==> src/rtl/pipe_ctrl_pkg.sv <==
// Shared types and constants for the pipeline sequencing controller.
package pipe_ctrl_pkg;

  typedef enum logic [1:0] {
    RUN     = 2'd0,
    MD_WAIT = 2'd1,
    MD_DONE = 2'd2
  } state_e;

  localparam logic [4:0] REG_ZERO = 5'd0;

  // A source operand collides with a destination only if it is actually read.
  function automatic logic src_match(input logic use_src, input logic [4:0] src,
                                     input logic [4:0] rd);
    return use_src && (src == rd);
  endfunction

endpackage

==> src/rtl/pipe_ctrl_hazard_cmp.sv <==
// Combinational load-use comparator between the FD sources and the DX load target.
module hazard_cmp
  import pipe_ctrl_pkg::*;
(
  input  logic       load_i,
  input  logic [4:0] rd_i,
  input  logic [4:0] rs1_i,
  input  logic [4:0] rs2_i,
  input  logic       use_rs1_i,
  input  logic       use_rs2_i,
  output logic       hz_o
);

  // Writes to r0 are discarded, so they can never feed a stale value.
  assign hz_o = load_i && (rd_i != REG_ZERO) &&
                (src_match(use_rs1_i, rs1_i, rd_i) || src_match(use_rs2_i, rs2_i, rd_i));

endmodule

==> src/rtl/pipe_ctrl.sv <==
// Fetch/decode sequencing: load-use bubbles, redirect flushes, mult/div handshake
// and a saturating stall-cycle counter.
module pipe_ctrl
  import pipe_ctrl_pkg::*;
#(
  parameter int MD_TIMEOUT = 40,
  parameter int CNT_W      = 16
) (
  input  logic             clock,
  input  logic             aclr_n,
  input  logic [4:0]       rs1FD,
  input  logic [4:0]       rs2FD,
  input  logic             useRs1FD,
  input  logic             useRs2FD,
  input  logic             loadDX,
  input  logic [4:0]       rdDX,
  input  logic             mdOpFD,
  input  logic             mdReady,
  input  logic             brTakenXM,
  input  logic             jumpXM,
  output logic             stallA,
  output logic             stallPC,
  output logic             flushFD,
  output logic             flushDX,
  output logic             mdStart,
  output logic             mdAbort,
  output logic             mdBusy,
  output logic             mdTimeout,
  output logic [CNT_W-1:0] stallCycles,
  output logic [1:0]       dbg_state_o
);

  localparam int WCNT_W = (MD_TIMEOUT > 1) ? $clog2(MD_TIMEOUT) : 1;

  state_e             state_q, state_d;
  logic [WCNT_W-1:0]  wcnt_q, wcnt_d;
  logic               timeout_q, timeout_d;
  logic [CNT_W-1:0]   stall_cnt_q;
  logic               redir, hz, wait_last;

  hazard_cmp u_hazard_cmp (
    .load_i    (loadDX),
    .rd_i      (rdDX),
    .rs1_i     (rs1FD),
    .rs2_i     (rs2FD),
    .use_rs1_i (useRs1FD),
    .use_rs2_i (useRs2FD),
    .hz_o      (hz)
  );

  assign redir     = brTakenXM | jumpXM;
  assign wait_last = (wcnt_q == WCNT_W'(MD_TIMEOUT - 1));

  always_ff @(posedge clock or negedge aclr_n) begin
    if (!aclr_n) begin
      state_q     <= RUN;
      wcnt_q      <= '0;
      timeout_q   <= 1'b0;
      stall_cnt_q <= '0;
    end else begin
      state_q   <= state_d;
      wcnt_q    <= wcnt_d;
      timeout_q <= timeout_d;
      if (stallPC && (stall_cnt_q != {CNT_W{1'b1}}))
        stall_cnt_q <= stall_cnt_q + CNT_W'(1);
    end
  end

  always_comb begin
    state_d   = state_q;
    wcnt_d    = wcnt_q;
    timeout_d = timeout_q;
    case (state_q)
      RUN: begin
        if (!redir && !hz && mdOpFD) begin
          state_d = MD_WAIT;
          wcnt_d  = '0;
        end
      end
      MD_WAIT: begin
        // Redirect beats a simultaneous ready; ready beats the timeout.
        if (redir) begin
          state_d = RUN;
        end else if (mdReady) begin
          state_d = MD_DONE;
        end else if (wait_last) begin
          state_d   = MD_DONE;
          timeout_d = 1'b1;
        end else begin
          wcnt_d = wcnt_q + WCNT_W'(1);
        end
      end
      MD_DONE: state_d = RUN;
      default: state_d = RUN;
    endcase
  end

  // Mealy control outputs; held low for the whole time reset is asserted.
  always_comb begin
    stallA  = 1'b0;
    stallPC = 1'b0;
    flushFD = 1'b0;
    flushDX = 1'b0;
    mdStart = 1'b0;
    mdAbort = 1'b0;
    mdBusy  = 1'b0;
    if (aclr_n) begin
      case (state_q)
        RUN: begin
          if (redir) begin
            flushFD = 1'b1;
            flushDX = 1'b1;
          end else if (hz) begin
            stallA  = 1'b1;
            stallPC = 1'b1;
          end else if (mdOpFD) begin
            mdStart = 1'b1;
            stallA  = 1'b1;
            stallPC = 1'b1;
          end
        end
        MD_WAIT: begin
          mdBusy = 1'b1;
          if (redir) begin
            flushFD = 1'b1;
            flushDX = 1'b1;
            mdAbort = 1'b1;
          end else begin
            stallA  = 1'b1;
            stallPC = 1'b1;
          end
        end
        MD_DONE: begin
          if (redir) begin
            flushFD = 1'b1;
            flushDX = 1'b1;
          end
        end
        default: ;
      endcase
    end
  end

  assign mdTimeout   = timeout_q;
  assign stallCycles = stall_cnt_q;
  assign dbg_state_o = state_q;

endmodule

==> config.mk <==
export PLATFORM = asap7
export DESIGN_NAME = pipe_ctrl
export DESIGN_NICKNAME = d
export VERILOG_FILES = /design/src/rtl/pipe_ctrl_pkg.sv /design/src/rtl/pipe_ctrl_hazard_cmp.sv /design/src/rtl/pipe_ctrl.sv
export SDC_FILE = /design/constraint.sdc
export NUM_CORES = 1
export LEC_CHECK = 0
export BUFFER_PORTS_ARGS = -buffer_cell BUFx2_ASAP7_75t_R
export CORE_MARGIN = 1
export CORE_UTILIZATION = 49
export CORNER = WC
export CTS_BUF_LIST = BUFx8_ASAP7_75t_R
export CTS_CLUSTER_DIAMETER = 15
export DETAILED_ROUTE_END_ITERATION = 8
export PLACE_DENSITY = 0.89
export SLEW_MARGIN = 0
export SYNTH_ARGS = -nofsm -noshare
export SYNTH_HDL_FRONTEND = slang
export SYNTH_SLANG_ARGS = --single-unit
==> constraint.sdc <==
# times in ps, capacitances in fF
create_clock -name clock -period 450 [get_ports clock]
set_input_delay 67.5 -clock clock [delete_from_list [all_inputs] [get_ports clock]]
set_output_delay 67.5 -clock clock [all_outputs]
set_load 1 [all_outputs]
==> run_summary.xml, run 1 <==
<?xml version="1.0" encoding="UTF-8"?>
<metrics>
  <group name="outcome">
    <metric name="outcome" unit="">finished, violations left</metric>
    <metric name="failed_checks" unit="">setup timing</metric>
  </group>
  <group name="drt">
    <metric name="routed_wire_length_per_instance" unit="um">1.470</metric>
    <metric name="m3RoutedLength" unit="um">231</metric>
    <metric name="route.vias.total" unit="">1881</metric>
    <metric name="antenna_violating_nets_post_route" unit="">0</metric>
    <metric name="initialDrtViolationCount" unit="">31</metric>
    <metric name="routed.top_layer" unit="">M5</metric>
    <metric name="drt_drc_violations_left" unit="">0</metric>
    <metric name="route.m4.wl" unit="um">66</metric>
    <metric name="detail_route.wirelength" unit="um">466</metric>
    <metric name="detailed_router_iteration_count_before_antenna_repair" unit="">2</metric>
    <metric name="routedLengthm2" unit="um">145</metric>
    <metric name="routed_via_density" unit="">5.934</metric>
  </group>
  <group name="global_route">
    <metric name="grt_overflow_total" unit="">0</metric>
    <metric name="largest_net_degree_at_the_start_of_global_routing" unit="">22</metric>
    <metric name="global_route_wire_length_before_repair" unit="um">745</metric>
    <metric name="via_count_of_the_first_global_routing_pass" unit="">1813</metric>
    <metric name="groute.usage.overall" unit="%">7.390</metric>
  </group>
  <group name="critical_path">
    <metric name="critical_path.reg2reg.startpoint" unit="">stallCycles[1]$_DFFE_PN0P_</metric>
    <metric name="startpoint" unit="">stallCycles[1]$_DFFE_PN0P_</metric>
    <metric name="crit_end" unit="">stallCycles[11]$_DFFE_PN0P_</metric>
    <metric name="r2r_cells" unit="">6</metric>
    <metric name="critPathRequiredTime" unit="ps">487</metric>
    <metric name="worst_r2r_endpoint" unit="">stallCycles[11]$_DFFE_PN0P_</metric>
    <metric name="critPathMaxFanout" unit="">8</metric>
    <metric name="arrival" unit="ps">511</metric>
    <metric name="worst_setup_path_start_kind" unit="">flop</metric>
    <metric name="end_kind" unit="">flop</metric>
    <metric name="crit_type" unit="">flop to flop</metric>
    <metric name="timing.reg2reg.setup_slack" unit="ps">-24</metric>
  </group>
  <group name="cells_and_area">
    <metric name="final_cell_area" unit="um^2">31.43</metric>
    <metric name="fin_nets" unit="">292</metric>
    <metric name="layout.cells.most_common" unit="">BUFx2</metric>
    <metric name="number_of_fill_cells" unit="">227</metric>
    <metric name="diodes" unit="">0</metric>
    <metric name="final_cell_mix" unit="">79 x BUFx2, 31 x INVx1, 25 x DFFASRHQNx1, 25 x TIEHIx1, 15 x XNOR2x2</metric>
    <metric name="area_delta_synth_final" unit="%">36.37</metric>
    <metric name="fraction_of_layout_cells_with_a_size_suffix_above_1" unit="%">42.70</metric>
  </group>
  <group name="clock_tree">
    <metric name="tritoncts_clock_tree" unit="">done</metric>
    <metric name="cts.reportedPaths.clkPinSlew" unit="ps">25</metric>
    <metric name="h-tree-depth" unit="">1</metric>
    <metric name="cts-buffers-inserted" unit="">3</metric>
    <metric name="clock-root-buffer" unit="">BUFx8</metric>
    <metric name="clock_tree.buffer_depth" unit="">2</metric>
    <metric name="clock_latency_reported_for_the_late_side_of_the_worst_skew_pair" unit="ps">64</metric>
    <metric name="clock_sinks" unit="">25</metric>
  </group>
  <group name="placed_design">
    <metric name="gpl.final_weighted_congestion" unit="">0.5337</metric>
    <metric name="numPortBuffers" unit="">49</metric>
    <metric name="place_hpwl" unit="um">355.3</metric>
    <metric name="placed_cell_areas" unit="um^2">30.18</metric>
  </group>
  <group name="job">
    <metric name="cap_viol_max_count" unit="">0</metric>
  </group>
  <group name="power">
    <metric name="power_density" unit="nW/um^2">6644</metric>
    <metric name="max-vdd-ir-drop" unit="mV">2.030</metric>
    <metric name="cellLeakagePower" unit="uW">0.3280</metric>
  </group>
  <group name="timing">
    <metric name="post-route-worst-setup-slack" unit="ps">-24.30</metric>
    <metric name="achievable_frequency" unit="MHz">2108</metric>
    <metric name="final.period_utilization" unit="%">105.4</metric>
    <metric name="period_minus_slack" unit="ps">474.3</metric>
    <metric name="worst_clock_skew" unit="ps">3.028</metric>
    <metric name="setup_viol" unit="">15</metric>
    <metric name="whs" unit="ps">21.93</metric>
    <metric name="hold_viol" unit="">0</metric>
    <metric name="slew_violations" unit="">0</metric>
    <metric name="rsz0062_at_grt" unit="">yes</metric>
    <metric name="tightest_slew" unit="ps">143.7</metric>
    <metric name="timing.max_slew.rel_slack" unit="%">55.10</metric>
  </group>
  <group name="logic_synthesis">
    <metric name="ys_warn_count" unit="">1</metric>
    <metric name="netlist_instances" unit="">165</metric>
    <metric name="syn_avg_cell_area" unit="um^2">0.1397</metric>
    <metric name="synth.yosys.seq_area_share" unit="%">41.11</metric>
    <metric name="synth-seq-cells" unit="">25</metric>
    <metric name="synth_area" unit="um^2">23.05</metric>
    <metric name="yosys.cell_types.count" unit="">24</metric>
  </group>
  <group name="min_path">
    <metric name="worst_hold_path_type" unit="">input port to asynchronous set/reset pin</metric>
  </group>
  <group name="die">
    <metric name="num_rows" unit="">25</metric>
    <metric name="core" unit="um^2">45.93</metric>
    <metric name="overall_die_width" unit="um">8.858</metric>
    <metric name="die_h" unit="um">8.858</metric>
    <metric name="num_io_pins" unit="">50</metric>
    <metric name="floorplan.initialDensity" unit="%">50.19</metric>
    <metric name="design.die.area" unit="um^2">78.46</metric>
  </group>
</metrics>
[layout make-up]
type / instances / area, um^2 / share of cell area, %
Multi-Input combinational cell: 102 / 11.53 / 36.69
Sequential cell: 25 / 9.477 / 30.15
Timing Repair Buffer: 81 / 5.992 / 19.06
Tap cell: 50 / 1.458 / 4.638
Inverter: 30 / 1.312 / 4.174
Tie cell: 25 / 1.094 / 3.479
Clock buffer: 3 / 0.5249 / 1.670
Clock inverter: 1 / 0.04374 / 0.1391
[worst min-delay path by stage]
stage | end | cells past startpoint
floorplan | dbg_state_o[0]$_DFFE_PN0P_ | 0
global placement | wcnt_q[4]$_DFFE_PN0P_ | 1
finish | wcnt_q[4]$_DFFE_PN0P_ | 2
global route | wcnt_q[5]$_DFFE_PN0P_ | 2
detailed placement | wcnt_q[4]$_DFFE_PN0P_ | 1
CTS | wcnt_q[4]$_DFFE_PN0P_ | 2
[cell usage after synthesis (all sizes together)]
cell type	n	area, um^2
AND2	5	0.4374
AND3	13	1.152
AND4	11	1.123
AO21	7	0.6124
AO32	2	0.2333
AOI21	4	0.4666
BUF	8	0.7727
DFFASRHQN	25	9.477
INV	30	1.312
NAND2	2	0.1750
NOR2	9	0.7873
OA21	3	0.3062
OA211	2	0.2333
OAI21	3	0.3499
OR2	3	0.3499
OR3	4	0.3499
OR4	7	0.7144
OR5	3	0.3499
TIEHI	1	0.04374
XNOR2	23	3.805
[cell families (layout without fill, tap and decap cells)]
logic type             count (synthesis)  in the layout  synth area share, %
buffers and inverters                 38            115                9.045
AO/OA/AOI/OAI                         21             21                9.551
other                                  1             25               0.1898
flip-flops                            25             25                41.11
XOR/XNOR                              23             23                16.51
AND/OR/NAND/NOR                       57             58                23.59
[critical path, cell delays in order, from the launching register on]
cell         delay, ps
DFFASRHQNx1         95
OR5x1               83
OR5x1               67
OR4x1               75
OR2x6               53
AND4x1              30
XNOR2x2             43
[per-layer routing]
layer | vias up | track usage, %
M1 | 713 | -
M2 | 970 | 14.26
M3 | 167 | 15.47
M4 | 31 | 3.224
M5 | 0 | 3.045
M6 | 0 | 0
M7 | - | 0
[registers in the layout (all words and copies together), names as in the netlist]
name and flops:
dbg_state_o 2, stallCycles 16, wcnt_q 6, mdTimeout 1
[repair_timing]
action / in CTS / in global routing
pin swaps: 7 / 1
setup endpoints to repair: 11 / 17
hold endpoints to repair: 5 / 0
resized for setup: 0 / 1
gates cloned: 1 / 0
setup buffers: 3 / 4
hold buffers: 1 / 0
[power by group]
part	internal (uW)	switching (uW)	leakage (uW)	total (uW)
registers	67.8	9.85	0.0610	77.7
clock network	18.1	15.4	0.0103	33.6
logic	52.4	44.9	0.257	97.6
[through the flow]
stage	utilization [%]	TNS (ps)	total power (uW)	cells	setup WS (ps)
final	68.44	-169.3	208.9	317	-24.30
after global routing	68.44	-313.1	216.4	317	-32.09
after CTS	67.78	-110.7	208.7	313	-20.09
after detailed placement	65.71	-80.14	172.8	304	-17.18
after global placement	65.71	-45.49	171.4	304	-10.76
after floorplan	-	-784.2	133.1	189	-58.60
Power figures use the tool's default switching activity.
==> run 2: changes to the inputs <==
--- a/config.mk
+++ b/config.mk
@@ -5,13 +5,13 @@
 export SDC_FILE = /design/constraint.sdc
 export NUM_CORES = 1
 export LEC_CHECK = 0
-export BUFFER_PORTS_ARGS = -buffer_cell BUFx2_ASAP7_75t_R
 export CORE_MARGIN = 1
-export CORE_UTILIZATION = 49
+export CORE_UTILIZATION = 58
 export CORNER = WC
 export CTS_BUF_LIST = BUFx8_ASAP7_75t_R
 export CTS_CLUSTER_DIAMETER = 15
 export DETAILED_ROUTE_END_ITERATION = 8
+export DONT_BUFFER_PORTS = 1
 export PLACE_DENSITY = 0.89
 export SLEW_MARGIN = 0
 export SYNTH_ARGS = -nofsm -noshare
==> run 2 against run 1 <==
The run still ends with setup timing unresolved. Final cell count shrank 19%. Sequential cell count is the same. Clock skew shrank 0.33 ps. Total power shrank 8.9%. Core utilization grew 1.5 points. Combinational power shrank 19%. Sequential share of layout area grew 4.7 points. First-iteration DRC count grew 6.5%. Register-to-register slack lost 3 ps. Non-clock buffer count shrank 56. Via count shrank 13%. Final area shrank 13%. Largest power group unchanged.
==> run_summary.xml, run 2 (synthesis results as in run 1) <==
<?xml version="1.0" encoding="UTF-8"?>
<metrics>
  <group name="min_path">
    <metric name="hold-path-endpoint" unit="">mdTimeout$_DFFE_PN0P_</metric>
    <metric name="hold_path.startpoint" unit="">mdReady</metric>
    <metric name="min_path_cells" unit="">2</metric>
    <metric name="worst_hold_path_type" unit="">input port to flop</metric>
  </group>
  <group name="cells_and_area">
    <metric name="layout.cells.most_common" unit="">INVx1</metric>
    <metric name="final_cell_mix" unit="">31 x INVx1, 25 x DFFASRHQNx1, 25 x TIEHIx1</metric>
    <metric name="largest_register_ffs" unit="">16</metric>
    <metric name="area_delta_synth_final" unit="%">18.03</metric>
    <metric name="diodes" unit="">0</metric>
    <metric name="number_of_fill_cells" unit="">173</metric>
    <metric name="finish.cell_count_without_fillers" unit="">257</metric>
    <metric name="final_cell_area" unit="um^2">27.21</metric>
    <metric name="fraction_of_layout_cells_with_a_size_suffix_above_1" unit="%">27.49</metric>
    <metric name="fin_nets" unit="">236</metric>
  </group>
  <group name="placed_design">
    <metric name="place_hpwl" unit="um">359.5</metric>
    <metric name="gpl.final_weighted_congestion" unit="">0.5194</metric>
    <metric name="pre_cts_ws" unit="ps">-22.74</metric>
    <metric name="numPortBuffers" unit="">0</metric>
    <metric name="placed_cell_areas" unit="um^2">26.17</metric>
    <metric name="dp.cells" unit="">247</metric>
  </group>
  <group name="critical_path">
    <metric name="timing.reg2reg.setup_slack" unit="ps">-27</metric>
    <metric name="arrival" unit="ps">516</metric>
    <metric name="end_kind" unit="">flop</metric>
    <metric name="worst_r2r_endpoint" unit="">stallCycles[3]$_DFFE_PN0P_</metric>
    <metric name="r2r_cells" unit="">6</metric>
    <metric name="critPathRequiredTime" unit="ps">489</metric>
    <metric name="worst_setup_path_start_kind" unit="">flop</metric>
    <metric name="critical_path.reg2reg.startpoint" unit="">stallCycles[4]$_DFFE_PN0P_</metric>
    <metric name="critPathMaxFanout" unit="">8</metric>
    <metric name="crit_type" unit="">flop to flop</metric>
  </group>
  <group name="drt">
    <metric name="drt_drc_violations_left" unit="">0</metric>
    <metric name="routed_wire_length_per_instance" unit="um">1.802</metric>
    <metric name="detail_route.wirelength" unit="um">463</metric>
    <metric name="routedLengthm2" unit="um">121</metric>
    <metric name="m3RoutedLength" unit="um">253</metric>
    <metric name="route.vias.total" unit="">1640</metric>
    <metric name="routed.top_layer" unit="">M5</metric>
    <metric name="initialDrtViolationCount" unit="">33</metric>
    <metric name="route.m4.wl" unit="um">49</metric>
    <metric name="routed_via_density" unit="">6.381</metric>
    <metric name="antenna_violating_nets_post_route" unit="">0</metric>
    <metric name="detailed_router_iteration_count_before_antenna_repair" unit="">3</metric>
  </group>
  <group name="die">
    <metric name="num_rows" unit="">23</metric>
    <metric name="design.die.area" unit="um^2">68.96</metric>
    <metric name="floorplan.initialDensity" unit="%">59.26</metric>
    <metric name="overall_die_width" unit="um">8.304</metric>
    <metric name="num_io_pins" unit="">50</metric>
    <metric name="die_h" unit="um">8.304</metric>
    <metric name="core" unit="um^2">38.90</metric>
  </group>
  <group name="timing">
    <metric name="hold_viol" unit="">0</metric>
    <metric name="tightest_slew" unit="ps">167.1</metric>
    <metric name="timing.setup.tns" unit="ps">-204.4</metric>
    <metric name="period_minus_slack" unit="ps">477.2</metric>
    <metric name="setup_viol" unit="">15</metric>
    <metric name="achievable_frequency" unit="MHz">2096</metric>
    <metric name="final.period_utilization" unit="%">106.0</metric>
    <metric name="worst_clock_skew" unit="ps">2.695</metric>
    <metric name="post-route-worst-setup-slack" unit="ps">-27.15</metric>
    <metric name="timing.max_slew.rel_slack" unit="%">47.78</metric>
    <metric name="rsz0062_at_grt" unit="">yes</metric>
    <metric name="slew_violations" unit="">0</metric>
  </group>
  <group name="outcome">
    <metric name="outcome" unit="">finished, violations left</metric>
    <metric name="failed_checks" unit="">setup timing</metric>
  </group>
  <group name="clock_tree">
    <metric name="clock_tree.buffer_depth" unit="">2</metric>
    <metric name="clock-root-buffer" unit="">BUFx8</metric>
    <metric name="cts-buffers-inserted" unit="">3</metric>
    <metric name="tritoncts_clock_tree" unit="">done</metric>
    <metric name="cts.reportedPaths.clkPinSlew" unit="ps">25</metric>
    <metric name="h-tree-depth" unit="">1</metric>
    <metric name="clock_sinks" unit="">25</metric>
    <metric name="clock_latency_reported_for_the_late_side_of_the_worst_skew_pair" unit="ps">65</metric>
  </group>
  <group name="global_route">
    <metric name="largest_net_degree_at_the_start_of_global_routing" unit="">26</metric>
    <metric name="grt_overflow_total" unit="">0</metric>
    <metric name="via_count_of_the_first_global_routing_pass" unit="">1605</metric>
    <metric name="global_route_wire_length_before_repair" unit="um">729</metric>
    <metric name="groute.usage.overall" unit="%">8.557</metric>
  </group>
  <group name="power">
    <metric name="max-vdd-ir-drop" unit="mV">3.040</metric>
    <metric name="switchingPower" unit="uW">66.23</metric>
    <metric name="netSwitchingFraction" unit="%">34.82</metric>
    <metric name="cellLeakagePower" unit="uW">0.2612</metric>
    <metric name="internal_power" unit="uW">123.7</metric>
    <metric name="comb_power_share" unit="%">41.3</metric>
    <metric name="clockPowerShare" unit="%">17.7</metric>
    <metric name="design_power_total" unit="uW">190.2</metric>
    <metric name="power_density" unit="nW/um^2">6991</metric>
    <metric name="seqPwrFrac" unit="%">40.9</metric>
  </group>
  <group name="job">
    <metric name="cap_viol_max_count" unit="">0</metric>
  </group>
</metrics>
==> run 2: changes by cell type in the layout (fill, tap and decap cells not counted) <==
cell and change:
BUFx5 +1, BUFx6f -1, BUFx2 -56
==> run 2: layer usage <==
metal | vias to the layer above | track usage (%)
M3 | 130 | 19.95
M2 | 865 | 14.28
M1 | 600 | -
M6 | 0 | 0
M5 | 0 | 4.676
M7 | - | 0
M4 | 45 | 2.744
==> run 2: worst max path at each step <==
| stage | slack [ps] | cells past startpoint | end | start |
|---|---|---|---|---|
| 2_1_floorplan | -59 | 7 | stallCycles[1]$_DFFE_PN0P_ | stallCycles[1]$_DFFE_PN0P_ |
| 3_5_place_dp | -23 | 6 | stallCycles[3]$_DFFE_PN0P_ | stallCycles[4]$_DFFE_PN0P_ |
| 6_report | -27 | 6 | stallCycles[3]$_DFFE_PN0P_ | stallCycles[4]$_DFFE_PN0P_ |
| 3_3_place_gp | -12 | 6 | stallCycles[5]$_DFFE_PN0P_ | stallCycles[4]$_DFFE_PN0P_ |
| 4_1_cts | -18 | 6 | stallCycles[3]$_DFFE_PN0P_ | stallCycles[4]$_DFFE_PN0P_ |
| 5_1_grt | -34 | 6 | stallCycles[11]$_DFFE_PN0P_ | stallCycles[4]$_DFFE_PN0P_ |
==> run 2: per-stage QoR <==
stage / utilization, % / hold slack, ps
2_1_floorplan: - / 39.25
3_3_place_gp: 67.28 / 39.92
3_5_place_dp: 67.28 / 39.85
4_1_cts: 69.53 / 20.69
5_1_grt: 69.94 / 22.18
6_report: 69.94 / 21.44
==> run 2: repair_timing <==
action,4_1_cts,5_1_grt
endpoints found under the setup margin,10,15
pin swaps,3,5
hold endpoints to repair,25,0
gates cloned,1,0
gates resized for setup,0,1
hold buffers,1,0
setup buffers,2,2
==> run 2: layout make-up <==
class | instances | area [um^2] | share of cell area [%]
Inverter | 30 | 1.312 | 4.823
Timing Repair Buffer | 25 | 1.881 | 6.913
Clock inverter | 1 | 0.04374 | 0.1608
Sequential cell | 25 | 9.477 | 34.83
Clock buffer | 3 | 0.5249 | 1.929
Multi-Input combinational cell | 102 | 11.53 | 42.39
Tap cell | 46 | 1.341 | 4.930
Tie cell | 25 | 1.094 | 4.019
==> run 2: power groups by stage <==
stage | sequential (uW) | combinational [uW] | clock, uW
finish | 77.8 | 78.6 | 33.7
global route | 78.4 | 82.0 | 35.7
CTS | 77.5 | 77.0 | 33.9
detailed placement | 78.5 | 75.2 | 0
global placement | 78.2 | 73.1 | 0
floorplan | 85.7 | 47.3 | 0
==> run 2: worst max-delay path, stage by stage (launching register included) <==
cell,delay [ps]
DFFASRHQNx1,94
OR5x1,83
OR5x1,70
OR4x1,74
OR2x6,52
AND4x1,33
XNOR2x2,44
==> run 3: changes to the inputs <==
--- a/config.mk
+++ b/config.mk
@@ -6,13 +6,13 @@
 export NUM_CORES = 1
 export LEC_CHECK = 0
 export CORE_MARGIN = 1
-export CORE_UTILIZATION = 58
+export CORE_UTILIZATION = 43
 export CORNER = WC
 export CTS_BUF_LIST = BUFx8_ASAP7_75t_R
 export CTS_CLUSTER_DIAMETER = 15
 export DETAILED_ROUTE_END_ITERATION = 8
 export DONT_BUFFER_PORTS = 1
-export PLACE_DENSITY = 0.89
+export PLACE_DENSITY = 0.72
 export SLEW_MARGIN = 0
 export SYNTH_ARGS = -nofsm -noshare
 export SYNTH_HDL_FRONTEND = slang
==> run 3 against run 2 <==
The flow still finishes with violations (setup timing). Critical path depth unchanged. Sequential power down 0.5%. Combinational power about the same. Sequential cell count unchanged. Worst setup slack better by 3.9 ps. Critical path type unchanged.
==> run_summary.xml, run 3 (synthesis results as in run 1) <==
<?xml version="1.0" encoding="UTF-8"?>
<metrics>
  <group name="outcome">
    <metric name="outcome" unit="">finished, violations left</metric>
    <metric name="failed_checks" unit="">setup timing</metric>
  </group>
  <group name="drt">
    <metric name="detailed_router_iteration_count_before_antenna_repair" unit="">4</metric>
    <metric name="routedLengthm2" unit="um">148</metric>
    <metric name="initialDrtViolationCount" unit="">24</metric>
    <metric name="route.vias.total" unit="">1610</metric>
    <metric name="routed.top_layer" unit="">M5</metric>
    <metric name="routed_via_density" unit="">6.122</metric>
    <metric name="m3RoutedLength" unit="um">196</metric>
    <metric name="drt_drc_violations_left" unit="">0</metric>
    <metric name="detail_route.wirelength" unit="um">431</metric>
    <metric name="antenna_violating_nets_post_route" unit="">0</metric>
    <metric name="route.m4.wl" unit="um">36</metric>
    <metric name="routed_wire_length_per_instance" unit="um">1.639</metric>
  </group>
  <group name="cells_and_area">
    <metric name="multi_input_area" unit="um^2">11.53</metric>
    <metric name="fraction_of_layout_cells_with_a_size_suffix_above_1" unit="%">27.96</metric>
    <metric name="sequential_cell_area" unit="um^2">9.477</metric>
    <metric name="finish.cell_count_without_fillers" unit="">263</metric>
    <metric name="diodes" unit="">0</metric>
    <metric name="layout.cells.most_common" unit="">INVx1</metric>
    <metric name="number_of_fill_cells" unit="">311</metric>
    <metric name="final_util" unit="%">53.65</metric>
    <metric name="area_delta_synth_final" unit="%">19.10</metric>
    <metric name="fin_nets" unit="">236</metric>
    <metric name="final_cell_mix" unit="">30 x INVx1, 25 x DFFASRHQNx1, 25 x TIEHIx1</metric>
    <metric name="largest_register_ffs" unit="">16</metric>
  </group>
  <group name="timing">
    <metric name="timing.max_slew.rel_slack" unit="%">47.73</metric>
    <metric name="rsz0062_at_grt" unit="">yes</metric>
    <metric name="tightest_slew" unit="ps">167.3</metric>
    <metric name="setup_viol" unit="">13</metric>
    <metric name="post-route-worst-setup-slack" unit="ps">-23.30</metric>
    <metric name="hold_viol" unit="">0</metric>
    <metric name="final.period_utilization" unit="%">105.2</metric>
    <metric name="achievable_frequency" unit="MHz">2113</metric>
    <metric name="slew_violations" unit="">0</metric>
    <metric name="worst_clock_skew" unit="ps">4.708</metric>
    <metric name="timing.setup.tns" unit="ps">-125.5</metric>
    <metric name="period_minus_slack" unit="ps">473.3</metric>
  </group>
  <group name="die">
    <metric name="overall_die_width" unit="um">9.321</metric>
    <metric name="die_h" unit="um">9.321</metric>
    <metric name="num_io_pins" unit="">50</metric>
    <metric name="core" unit="um^2">51.18</metric>
    <metric name="floorplan.initialDensity" unit="%">45.04</metric>
    <metric name="design.die.area" unit="um^2">86.88</metric>
    <metric name="num_rows" unit="">26</metric>
  </group>
  <group name="min_path">
    <metric name="min_path_cells" unit="">2</metric>
    <metric name="hold_path.startpoint" unit="">mdReady</metric>
    <metric name="worst_hold_path_type" unit="">input port to flop</metric>
    <metric name="hold-path-endpoint" unit="">mdTimeout$_DFFE_PN0P_</metric>
  </group>
  <group name="global_route">
    <metric name="via_count_of_the_first_global_routing_pass" unit="">1520</metric>
    <metric name="grt_overflow_total" unit="">0</metric>
    <metric name="global_route_wire_length_before_repair" unit="um">677</metric>
    <metric name="largest_net_degree_at_the_start_of_global_routing" unit="">26</metric>
    <metric name="groute.usage.overall" unit="%">6.064</metric>
  </group>
  <group name="power">
    <metric name="cellLeakagePower" unit="uW">0.2629</metric>
    <metric name="max-vdd-ir-drop" unit="mV">1.837</metric>
    <metric name="power_density" unit="nW/um^2">7017</metric>
  </group>
  <group name="clock_tree">
    <metric name="cts.reportedPaths.clkPinSlew" unit="ps">29</metric>
    <metric name="clock_tree.buffer_depth" unit="">2</metric>
    <metric name="clock-root-buffer" unit="">BUFx8</metric>
    <metric name="cts-buffers-inserted" unit="">3</metric>
    <metric name="clock_latency_reported_for_the_late_side_of_the_worst_skew_pair" unit="ps">67</metric>
    <metric name="h-tree-depth" unit="">1</metric>
    <metric name="tritoncts_clock_tree" unit="">done</metric>
    <metric name="clock_sinks" unit="">25</metric>
  </group>
  <group name="critical_path">
    <metric name="critPathMaxFanout" unit="">8</metric>
    <metric name="crit_type" unit="">flop to flop</metric>
    <metric name="critical_path.reg2reg.startpoint" unit="">stallCycles[4]$_DFFE_PN0P_</metric>
    <metric name="r2r_cells" unit="">6</metric>
    <metric name="worst_r2r_endpoint" unit="">stallCycles[12]$_DFFE_PN0P_</metric>
    <metric name="end_kind" unit="">flop</metric>
    <metric name="timing.reg2reg.setup_slack" unit="ps">-23</metric>
    <metric name="critPathRequiredTime" unit="ps">488</metric>
    <metric name="worst_setup_path_start_kind" unit="">flop</metric>
    <metric name="arrival" unit="ps">511</metric>
  </group>
  <group name="placed_design">
    <metric name="gpl.final_weighted_congestion" unit="">0.5167</metric>
    <metric name="numPortBuffers" unit="">0</metric>
    <metric name="place_hpwl" unit="um">332.9</metric>
    <metric name="pre_cts_ws" unit="ps">-16.52</metric>
    <metric name="dp.cells" unit="">253</metric>
  </group>
  <group name="job">
    <metric name="cap_viol_max_count" unit="">0</metric>
  </group>
</metrics>
run 3: changes by cell type in the layout (fill, tap and decap cells not counted):
cell	change
BUFx5	-1
INVx1	-1
BUFx6f	+1
INVx4	+1
run 3: worst max-delay path by stage:
stage / depth (start not counted) / end / start
6_report: 6 / stallCycles[12]$_DFFE_PN0P_ / stallCycles[4]$_DFFE_PN0P_
3_5_place_dp: 6 / stallCycles[5]$_DFFE_PN0P_ / stallCycles[4]$_DFFE_PN0P_
3_3_place_gp: 6 / stallCycles[5]$_DFFE_PN0P_ / stallCycles[4]$_DFFE_PN0P_
2_1_floorplan: 7 / stallCycles[1]$_DFFE_PN0P_ / stallCycles[1]$_DFFE_PN0P_
4_1_cts: 6 / stallCycles[12]$_DFFE_PN0P_ / stallCycles[4]$_DFFE_PN0P_
5_1_grt: 6 / stallCycles[12]$_DFFE_PN0P_ / stallCycles[4]$_DFFE_PN0P_
run 3: power by group:
| part | switching, uW | leakage [uW] | internal [uW] |
|---|---|---|---|
| combinational | 40.2 | 0.191 | 38.6 |
| sequential | 9.62 | 0.0610 | 67.7 |
| clock | 17.6 | 0.0113 | 18.7 |
run 3: through the flow:
| stage | hold WS [ps] | power (uW) | area, um^2 |
|---|---|---|---|
| 2_1_floorplan | 39.25 | 133.1 | 24.19 |
| 3_3_place_gp | 40.58 | 152.5 | 26.38 |
| 3_5_place_dp | 40.41 | 153.8 | 26.38 |
| 4_1_cts | 19.96 | 190.7 | 27.15 |
| 5_1_grt | 21.94 | 200.0 | 27.45 |
| 6_report | 21.86 | 192.6 | 27.45 |
run 3: critical path, cell delays in order (launching register included):
cell         delay, ps
DFFASRHQNx1         95
OR5x1               82
OR5x1               68
OR4x1               73
OR2x6               53
AND4x1              30
XNOR2x2             42
run 3: repair_timing:
action | in CTS | in global routing
hold buffers | 1 | 0
setup buffers | 0 | 4
endpoints found under the setup margin | 5 | 15
gates cloned | 1 | 0
endpoints found under the hold margin | 25 | 0
pin swaps | 5 | 0
resized for setup | 0 | 1
run 3: layout make-up:
class	count	area share (%)
multi-input combinational	102	42.01
clock buffer	3	1.912
sequential	25	34.52
timing repair buffer	25	6.957
tap	52	5.523
inverter	30	4.780
tie	25	3.983
clock inverter	1	0.3186
run 3: routing by layer:
layer,track usage (%),vias up
M7,0,-
M6,0,0
M5,4.552,0
M4,1.782,44
M3,11.11,105
M2,12.68,862
M1,-,599
